[src/rtl/instr_fetch_unit.sv]
// Instruction fetch stage: single-outstanding imem request per accepted PC,
// returned words queued with their fetch address for decode; flush drops everything.
module instr_fetch_unit #(
    parameter int ADDR_WIDTH = 32,
    parameter int DATA_WIDTH = 32,
    parameter int FIFO_DEPTH = 2
) (
    input  logic                  clk,
    input  logic                  reset,
    input  logic [ADDR_WIDTH-1:0] fetch_addr,
    input  logic                  addr_valid,
    output logic                  addr_ready,
    output logic                  imem_req,
    output logic [ADDR_WIDTH-1:0] imem_addr,
    input  logic                  imem_ack,
    input  logic [DATA_WIDTH-1:0] imem_rdata,
    input  logic                  flush,
    output logic                  instr_valid,
    input  logic                  instr_ready,
    output logic [DATA_WIDTH-1:0] instr,
    output logic [ADDR_WIDTH-1:0] instr_pc
);

    localparam int PTR_W = (FIFO_DEPTH > 1) ? $clog2(FIFO_DEPTH) : 1;
    localparam int CNT_W = PTR_W + 1;
    localparam logic [CNT_W-1:0] DEPTH_C = CNT_W'(FIFO_DEPTH);

    typedef enum logic [1:0] {
        IDLE,
        WAIT,
        DROP
    } state_t;

    state_t            state;
    logic [CNT_W-1:0]  count;
    logic [PTR_W-1:0]  wr_ptr;
    logic [PTR_W-1:0]  rd_ptr;
    logic [DATA_WIDTH-1:0] data_q [FIFO_DEPTH];
    logic [ADDR_WIDTH-1:0] pc_q   [FIFO_DEPTH];

    logic accept;
    logic push;
    logic pop;

    assign addr_ready  = !reset && (state == IDLE) && !flush && (count < DEPTH_C);
    assign accept      = addr_valid && addr_ready;
    assign push        = (state == WAIT) && imem_ack && !flush;
    assign instr_valid = (count != '0);
    assign pop         = instr_valid && instr_ready && !flush;

    // Head is gated so the outputs read zero whenever the buffer is empty.
    assign instr    = instr_valid ? data_q[rd_ptr] : '0;
    assign instr_pc = instr_valid ? pc_q[rd_ptr]   : '0;

    always_ff @(posedge clk) begin
        if (reset) begin
            state     <= IDLE;
            imem_req  <= 1'b0;
            imem_addr <= '0;
            count     <= '0;
            wr_ptr    <= '0;
            rd_ptr    <= '0;
        end else begin
            case (state)
                IDLE: begin
                    if (accept) begin
                        imem_addr <= fetch_addr;
                        imem_req  <= 1'b1;
                        state     <= WAIT;
                    end
                end
                WAIT: begin
                    // An ack coincident with flush retires the request but its data is dropped.
                    if (imem_ack) begin
                        imem_req <= 1'b0;
                        state    <= IDLE;
                    end else if (flush) begin
                        state <= DROP;
                    end
                end
                DROP: begin
                    if (imem_ack) begin
                        imem_req <= 1'b0;
                        state    <= IDLE;
                    end
                end
                default: begin
                    imem_req <= 1'b0;
                    state    <= IDLE;
                end
            endcase

            if (flush) begin
                count  <= '0;
                wr_ptr <= '0;
                rd_ptr <= '0;
            end else begin
                if (push) wr_ptr <= wr_ptr + PTR_W'(1);
                if (pop)  rd_ptr <= rd_ptr + PTR_W'(1);
                case ({push, pop})
                    2'b10:   count <= count + CNT_W'(1);
                    2'b01:   count <= count - CNT_W'(1);
                    default: count <= count;
                endcase
            end
        end
    end

    // Payload storage carries no reset; validity is tracked by count alone.
    always_ff @(posedge clk) begin
        if (push) begin
            data_q[wr_ptr] <= imem_rdata;
            pc_q[wr_ptr]   <= imem_addr;
        end
    end

endmodule

[config.mk]
export PLATFORM = ihp-sg13g2
export DESIGN_NAME = instr_fetch_unit
export DESIGN_NICKNAME = d
export VERILOG_FILES = /design/src/rtl/instr_fetch_unit.sv
export SDC_FILE = /design/constraint.sdc
export NUM_CORES = 1
export LEC_CHECK = 0
export BUFFER_PORTS_ARGS = -buffer_cell sg13g2_buf_2
export CORE_MARGIN = 24
export CORE_UTILIZATION = 26
export DETAILED_ROUTE_END_ITERATION = 8
export PLACE_DENSITY_LB_ADDON = 0.1
export SLEW_MARGIN = 25
export SYNTH_ARGS = -nofsm -noshare
export SYNTH_HDL_FRONTEND = slang
export SYNTH_SLANG_ARGS = --single-unit
[constraint.sdc]
create_clock -name clk -period 2.75 [get_ports clk]
set_clock_uncertainty 0.2 [all_clocks]
set_input_delay 0.55 -clock clk [delete_from_list [all_inputs] [get_ports clk]]
set_output_delay 0.55 -clock clk [all_outputs]
set_load 0.01 [all_outputs]
* After elaboration in Yosys (flattened, before gate mapping)
Memories as Yosys holds them, arrays and structs flattened. A register that Yosys moved wholly into a read port is not among the register bits. Cells that the tools add are included.
Word-level totals: memory bits (writable) 128, bits in registers 39, output and inout port bits 99, memories 2, bits of input ports 70
Cells by class: order comparisons 1, $add $sub $neg 4, muxes and demuxes 17, equality and inequality tests 8, reductions and logical operators 18
Memories:
- data_q | depth 2, bits a word 32, rd ports 1, clocked after memory_dff 1, wr ports 1, line 38 | logic [DATA_WIDTH-1:0] data_q [FIFO_DEPTH];
- pc_q | depth 2, bits a word 32, rd ports 1, clocked after memory_dff 1, wr ports 1, line 39 | logic [ADDR_WIDTH-1:0] pc_q [FIFO_DEPTH];
Operators with widths (count):
- two-way mux 32 bit | 2
- logical AND 1 bit | 8
- two-way mux 1 bit | 8
- two-way mux 2 bit | 4
- one-hot mux 2 bit (3 select lines) | 1
- equality test 2 x 1 -> 1 bit (second input constant) | 2
- equality test 2 bit (second input constant) | 2
- != test 2 bit (second input constant) | 2
- one-hot mux 2 bit (2 select lines) | 1
- AND reduction 2 bit | 2
- nonzero test 2 bit | 2
- OR reduction 2 bit | 2
- != test 3 bit (second input constant) | 1
- AND reduction 3 bit | 1
- adder 1 bit (second input constant) | 2
- adder 2 x 1 -> 2 bit (second input constant) | 1
- logical NOT 1 bit | 2
- logical NOT 2 bit | 1
- less-than comparator 2 bit (second input constant) | 1
- != test 2 x 1 -> 1 bit (second input constant) | 1
- one-hot mux 1 bit (2 select lines) | 1
- subtractor 2 x 1 -> 2 bit (second input constant) | 1

* Logic depth before layout (Yosys ltp)
Gate-level depths: netlist of run 1.
depth after elaboration 7, gate-level depth with buffers 6, mapped depth without buffers 3

* Worst setup path before layout of run 1
No wires, ideal clock.
path kind input to output, from input flush, to output addr_ready, data required time 2000 ps, arrival time 798 ps, setup slack 1202 ps, stages on the path 2, path through nor4_2 -> and2_1
Between the ends: word-level cells in the longest chain between the ends 3
Ends and longest elaborated chain:
- start, declared | line 17 | input logic flush,
- logical NOT 1 bit | line 45 | assign addr_ready = !reset && (state == IDLE) && !flush && (count < DEPTH_C);
- logical AND 1 bit (2 in series) | line 45
- end, declared | line 12 | output logic addr_ready,
Every way passes these cells.

==> results of run 1 <==
-- per-stage QoR --
step	area, sq um	util	instances	hold WS (ns)	setup slack, ns
after floorplan	15400	-	812	0.0992	1.20
after global placement	16700	0.311	1000	0.102	0.813
after detailed placement	16700	0.311	1000	0.108	0.790
after CTS	18300	0.339	1057	0.117	0.411
after global routing	18300	0.339	1057	0.124	0.307
final	18300	0.339	1057	0.113	0.536
-- registers in the layout (all words and copies together) (netlist names), named ones only --
name	cells
imem_req	1
data_q	64
state	2
rd_ptr	1
count	2
wr_ptr	1
pc_q	64
imem_addr	32
-- cells in the mapped netlist (2+ instances only) --
library cell | number | area, sq um
sg13g2_dfrbpq_1 | 168 | 8230
sg13g2_mux2_1 | 161 | 2920
sg13g2_a21oi_1 | 68 | 617
sg13g2_nand2_1 | 68 | 494
sg13g2_nand2b_1 | 65 | 590
sg13g2_nor2b_1 | 35 | 318
sg13g2_buf_1 | 22 | 160
sg13g2_buf_8 | 14 | 330
sg13g2_nor2_1 | 8 | 58.1
sg13g2_buf_2 | 6 | 54.4
sg13g2_buf_4 | 4 | 58.1
sg13g2_buf_16 | 3 | 136
sg13g2_nand3b_1 | 3 | 38.1
sg13g2_o21ai_1 | 3 | 27.2
sg13g2_inv_1 | 2 | 10.9
sg13g2_nor3_1 | 2 | 18.1
sg13g2_nor4_2 | 2 | 43.5
sg13g2_or2_1 | 2 | 18.1
sg13g2_xor2_1 | 2 | 29.0
-- per-layer routing --
metal   GRT usage  share of wire  up-vias
Metal1          -              -     2973
Metal2      0.113           0.51     2341
Metal3     0.0890           0.48        6
Metal4          0         0.0018        0
Metal5          0              0        -
-- cells by family after synthesis --
family / Yosys count
buffers and inverters: 51
muxes: 161
DFF: 168
xor gates and xnor gates: 2
other: 1
and+or+nand+nor: 191
AOI/OAI and AO/OA: 71
-- worst max-delay path, stage by stage, from the launching register on --
cell             delay (ns)
sg13g2_dfrbpq_1        0.30
sg13g2_buf_2           0.17
sg13g2_buf_1           0.13
sg13g2_buf_1           0.17
sg13g2_nand2_1         0.07
sg13g2_a21oi_1         0.12
sg13g2_buf_2           0.12
-- worst max path at each step --
stage	start	to	slack [ns]	depth (start not counted)
finish	register	instr[22]	0.54	6
global placement	imem_ack	data_q[0][18]$_DFFE_PP_	0.81	6
floorplan	flush	addr_ready	1.20	2
detailed placement	imem_ack	data_q[0][20]$_DFFE_PP_	0.79	6
global route	register	instr[17]	0.31	6
CTS	register	instr[17]	0.41	6
-- where the power goes --
part	internal, uW	switching, uW
clock network	1730	843
registers	3520	61.4
logic	155	116
total	5410	1020
-- final cells by class --
| cell class | instances | share of cell area |
|---|---|---|
| Sequential cell | 168 | 0.450 |
| Multi-Input combinational cell | 425 | 0.287 |
| Timing Repair Buffer | 237 | 0.112 |
| Clock buffer | 49 | 0.0823 |
| Tie cell | 168 | 0.0667 |
| Clock inverter | 8 | 0.00238 |
| Inverter | 2 | 0.000595 |
==> impl.org, run 1 <==
** Logic synthesis
- The synthesized design contains 168 register bits.
- Instance count of the mapped netlist :: 645
- Main combinational cell family by area after synthesis :: multiplexers
- Sequential area share after synthesis :: 0.578
- Netlist Area Pre-Place :: 14200 sq um
- Mux contribution to synthesized area :: 0.205
- Of the total synthesized cell area, the portion taken by AND, OR, NAND and NOR gates is 0.116.
- Syn_area_per_cell :: 22.1 sq um
- Of the total synthesized cell area, the portion taken by XOR and XNOR cells is 0.00204.
- Compound-cell area share of the yosys netlist :: 0.0453
- For this run, the number of Yosys warnings is 1.
- Among all flip-flop cells after synthesis, the most frequent one is sg13g2_dfrbpq_1.
- The netlist uses 26 different library cells.

** Final layout
- Area grow syn2layout :: 28.5%
- Reg area :: 8230 sq um
- Number of nets in the final layout :: 1121
- In the layout the commonest cells are sg13g2_buf_2 (176), sg13g2_dfrbpq_1 (168), sg13g2_tiehi (168), sg13g2_mux2_1 (161).
- Most common library cell in the layout ignoring fill and taps :: sg13g2_buf_2
- Summing all multi-input logic gate instances after layout gives 5240 sq um.
- Antenna diodes :: 0
- Share of post-route cells with drive strength above 1 :: 0.215
- After filler insertion, the fill cell instance count of the layout stands at 3508.

** Hold path
- Startpoint of the lowest-slack hold path :: imem_req$_SDFFE_PP0P_
- The worst hold path was traced through 2 stages.
- Kind of path behind the tightest hold check :: reg -> reg
- For hold timing, the worst endpoint is imem_req$_SDFFE_PP0P_.

** Floorplanning
- From left edge to right edge, the die measures 282 microns.
- The die covers 79500 sq um.
- For this configuration, the core starts out at a cell density of 0.264.
- N_taps :: 0
- After floorplanning, the core was sized to cover 53900 sq um.
- Cell Rows :: 61
- Total I/O pin count :: 169
- Die Y-Extent :: 282 microns

** STA
- Max transition margin :: 0.882
- Setup violations remaining at the end of the flow were counted as 0.
- Pins over their fanout limit :: 1
- For this run, the top clock speed supported by timing is 452 MHz.
- Dividing the final minimum period by the clock period gives 0.805.
- Transition time of the tightest slew-check pin :: 0.295 ns
- The routed design could run at a clock period as short as 2.21 ns.
- RSZ-0062 raised after global routing :: false
- The final count of hold timing violations came to 0.
- The final max-slew violation count is 0.
- Final-layout setup total negative slack :: 0 ns

** Critical path
- Biggest fanout along the worst timing path :: 8
- The worst register-to-register path begins at state[1]$_SDFFE_PP0P_.
- Worst Path Class, Setup :: reg -> out
- FF-to-FF path depth :: 4
- At the worst endpoint, the arrival time is 1.46 ns.
- RR Endpoint :: data_q[0][2]$_DFFE_PP_
- Worst endpoint required time :: 2.00 ns
- Worst R2R Setup Slack :: 1.23 ns
- The worst setup path is launched from a register.
- Worst setup EP type :: primary output

** Pwr
- In this run the static leakage power is 2.32 uW.
- IR analysis of the VDD net gives a maximum drop of 4570 uV.
- Pwr per Cell Area :: 352 nW/um^2
- Total design power :: 6440 uW

** GRT
- Overall Global Routing Usage :: 0.0500
- Wire length of the first global-routing pass :: 44700 microns
- Number of antenna violations at the first check in global routing :: 0
- Entering global routing, the biggest net connects 17 pins.
- Overflow left after global routing :: 0
- The number of global-route vias before repair was 6008.

** Run
- Max capacitance violation total :: 0

** Clock tree
- The later pin in the worst-skew pair is clocked with a latency of 0.37 ns.
- Cts bufs inserted :: 49
- TritonCTS built the clock tree.
- Hold bufs inserted after CTS :: 0
- Clock tree synthesis selected as its root buffer the cell sg13g2_buf_8.
- After clock tree synthesis, the clock-pin slew on the worst setup and hold paths is 0.03 ns.
- CTS saw 168 sinks.
- Post CTS Setup Buffer Count :: 0
- The number of gates resized after CTS was 0.
- CTS built an H-tree with a depth of 5.
- Maximum root-to-sink buffer count :: 3

** Drt
- Number of design rule violations left after detail routing :: 0
- Average vias per placed instance :: 5.03
- The count of nets left with antenna violations once routing finished came out at 0.
- For this block, the via count after detailed routing is 5320.
- The first routing iteration left 153 violations.
- Initial DRT Pass Iterations :: 4
- The routed design uses 55 microns of Metal4 wire.
- Routed length on Metal3 :: 14700 microns
- After detailed routing, the total wire length is 30400 microns.
- Wirelength per Cell :: 28.7 microns
- Sum of routed wire segments on Metal2 :: 15600 microns

** Placement
- The wire-length estimate of the detail-placed layout is 23100 microns.
- Routability-driven placement finished with a final weighted congestion of 0.519.
- Input and output buffers added on the ports amount to 168.

** Status
- The checks that failed: max-fanout violations.
- The flow ran to the end, but the final reports show violations.
No activity file was read; power rests on OpenSTA's default activity.
==> run 2: changes to the inputs <==
Clock period 2.75 ns to 2.1 ns, I/O delays scaled along.
==> run 2 against run 1 <==
  * The run still ends with max-fanout violations unresolved
  * Combinational power is 47% higher
  * Global-route usage hardly changed
  * First-iteration DRC count is 8.5% lower
  * Critical path depth stayed put
  * Critical path type unchanged
==> impl.org, run 2 (synthesis gave the netlist of run 1 again) <==
** Floorplanning
- Total I/O pin count :: 169
- For this configuration, the core starts out at a cell density of 0.264.
- Horizontal die dimension :: 282 microns
- Area of the die :: 79500 sq um
- N_taps :: 0
- The core region is 53900 sq um.
- From bottom edge to top edge, the die measures 282 microns.
- Cell Rows :: 61

** Drt
- The detailed router finished its first iteration with 140 violations.
- Once detail routing completed, the nets flagged for antenna violations numbered 0.
- The first TritonRoute pass finished after 4 iterations.
- Dividing the detail-routed wire length by the instance count gives 27.8 microns.
- Total wire length after detailed routing :: 30600 microns
- After detailed routing, the number of remaining DRC violations is 0.
- Routed vias :: 5428
- Average vias per placed instance :: 4.93
- Routed length on Metal3 :: 14900 microns
- After detailed routing, the Metal4 layer carries 0 microns of wire.
- Sum of routed wire segments on Metal2 :: 15700 microns

** Placement
- Final Wtd Congestion :: 0.526
- Placed Cells incl. Taps :: 1005
- Post-Place Setup Slack :: 0.314 ns
- The count of buffers added on input and output ports is 168.
- Post-DP HPWL :: 23200 microns

** Final layout
- Antenna diodes :: 0
- Most frequent cells in the layout :: sg13g2_buf_2 (182), sg13g2_dfrbpq_1 (168), sg13g2_tiehi (168), sg13g2_mux2_1 (161), sg13g2_nand2_1 (68)
- After the flow finishes, the layout carries non-filler instances totaling 1100.
- Once layout is complete, the utilization of the core stands at 0.353.
- Share of post-route cells with drive strength above 1 :: 0.217
- Number of nets in the final layout :: 1164
- Compared with the post-synthesis result, the final layout area differs by 33.6%.
- In the final layout, flip-flops and latches occupy 8230 sq um.
- Filler Cells Inserted :: 3457
- The largest registers in the layout are data_q x64, pc_q x64, imem_addr x32.
- Combined area of the multi-input logic cells :: 5250 sq um
- Most common library cell in the layout ignoring fill and taps :: sg13g2_buf_2

** Run
- Max capacitance violation total :: 0

** STA
- Pins over their fanout limit :: 1
- RSZ-0062 raised after global routing :: false
- Endpoints failing setup :: 0
- Subtracting the final worst setup slack from the clock period gives 1.96 ns.
- Based on the critical path, the design can be clocked at up to 510 MHz.
- Max transition margin :: 0.890
- Fin. max-slew vios :: 0
- For the pin with the worst max-slew slack, the measured transition is 0.276 ns.
- Final Hold Violating Endpoints :: 0
- In the final timing run, aggregate negative setup slack is 0 ns.
- In the finished design, the share of the clock period the worst path needs comes to 0.935.
- Fin worst setup slack :: 0.138 ns

** Critical path
- Startpoint of the worst-slack reg-to-reg timing path :: state[0]$_SDFFE_PP0P_
- Worst setup EP type :: primary output
- RR Endpoint :: imem_addr[7]$_SDFFE_PP0P_
- Crit path to :: instr[10]
- Worst Path Class, Setup :: reg -> out
- In this run the register-to-register setup slack is 0.67 ns.
- Worst endpoint required time :: 1.48 ns
- Biggest fanout along the worst timing path :: 8
- Arrival time at the worst endpoint :: 1.34 ns
- FF-to-FF path depth :: 6
- The worst setup path is launched from a register.

** Clock tree
- The H-tree was split into 5 levels.
- Cts bufs inserted :: 49
- Clock-pin slew was measured on the worst setup and hold paths at 0.03 ns.
- Number of clock sinks :: 168
- TritonCTS built the clock tree.
- Buffers added to address setup during post-CTS repair amount to 0.
- Maximum root-to-sink buffer count :: 3
- Skew-Pair Late Insertion Delay :: 0.38 ns
- The cell sitting at the root of the clock tree is a sg13g2_buf_8.

** GRT
- Across every metal layer, demand over resource in global routing totals 0.0503.
- Maximum number of pins on one net before global-route repair :: 17
- Overflow left after global routing :: 0
- Number of antenna violations at the first check in global routing :: 0
- The number of global-route vias before repair was 6117.
- The first global-routing pass estimated 45100 microns of wire.

** Pwr
- Pwr per Cell Area :: 445 nW/um^2
- Across the VDD grid, the largest voltage drop is 3830 uV.
- Leak :: 2.29 uW

** Status
- Outcome :: finished with violations
- The final reports fail on max-fanout violations.

** Hold path
- Kind of path behind the tightest hold check :: in -> reg
[run 2: cell types whose count changed in the layout (fill, tap and decap cells not counted)]
cell	previous run	this run
sg13g2_a21oi_1	68	66
sg13g2_a21oi_2	0	2
sg13g2_buf_1	61	56
sg13g2_buf_2	176	182
sg13g2_buf_4	0	2
sg13g2_buf_8	33	35
sg13g2_dlygate4sd3_1	0	38
[run 2: per-stage QoR]
| step | cell area [sq um] | hold WS, ns | total power, uW |
|---|---|---|---|
| after global placement | 16800 | 0.101 | 5090 |
| after detailed placement | 16800 | 0.105 | 5090 |
| after global routing | 19000 | 0.00140 | 8780 |
| final | 19000 | 0.0344 | 8460 |
| after floorplan | 15400 | 0.0992 | 4960 |
| after CTS | 18400 | 0.00460 | 8520 |
[run 2: layout make-up]
cell class	instances	share of cell area
Clock buffer	49	0.0791
Tie cell	168	0.0641
Sequential cell	168	0.433
Clock inverter	8	0.00229
Inverter	2	0.000573
Multi-Input combinational cell	425	0.276
Timing Repair Buffer	280	0.145
[run 2: what timing repair did]
item,in CTS,in global routing
hold endpoints to repair,0,65
hold buffers,0,38
resized for setup,0,8
endpoints found under the setup margin,0,17
[run 2: worst min path at each step]
| stage | start | end | slack (ns) | cells after the start |
|---|---|---|---|---|
| final | imem_ack | state[1]$_SDFFE_PP0P_ | 0.03 | 2 |
| after global routing | fetch_addr[14] | imem_addr[14]$_SDFFE_PP0P_ | 0.001 | 2 |
| after CTS | imem_ack | state[1]$_SDFFE_PP0P_ | 0.005 | 2 |
| after detailed placement | imem_req$_SDFFE_PP0P_ | imem_req$_SDFFE_PP0P_ | 0.10 | 2 |
| after global placement | imem_req$_SDFFE_PP0P_ | imem_req$_SDFFE_PP0P_ | 0.10 | 2 |
| after floorplan | pc_q[1][30]$_DFFE_PP_ | pc_q[1][30]$_DFFE_PP_ | 0.1 | 1 |
[run 2: worst max-delay path: stages, from the launching register on]
cell and delay [ns]:
sg13g2_dfrbpq_1 0.26, sg13g2_buf_8 0.13, sg13g2_buf_1 0.13, sg13g2_buf_1 0.19
sg13g2_nand2b_1 0.11, sg13g2_a21oi_1 0.06, sg13g2_buf_2 0.09
[run 2: routing by layer]
layer,part of all wire,global-route usage
Metal2,0.51,0.113
Metal5,0,0
Metal3,0.49,0.0899
Metal4,0,0
[run 2: power breakdown]
part	switching (uW)	total, uW	internal [uW]
sequential	81.0	4700	4620
combinational	154	396	241
clock	1100	3370	2270
total	1330	8460	7130
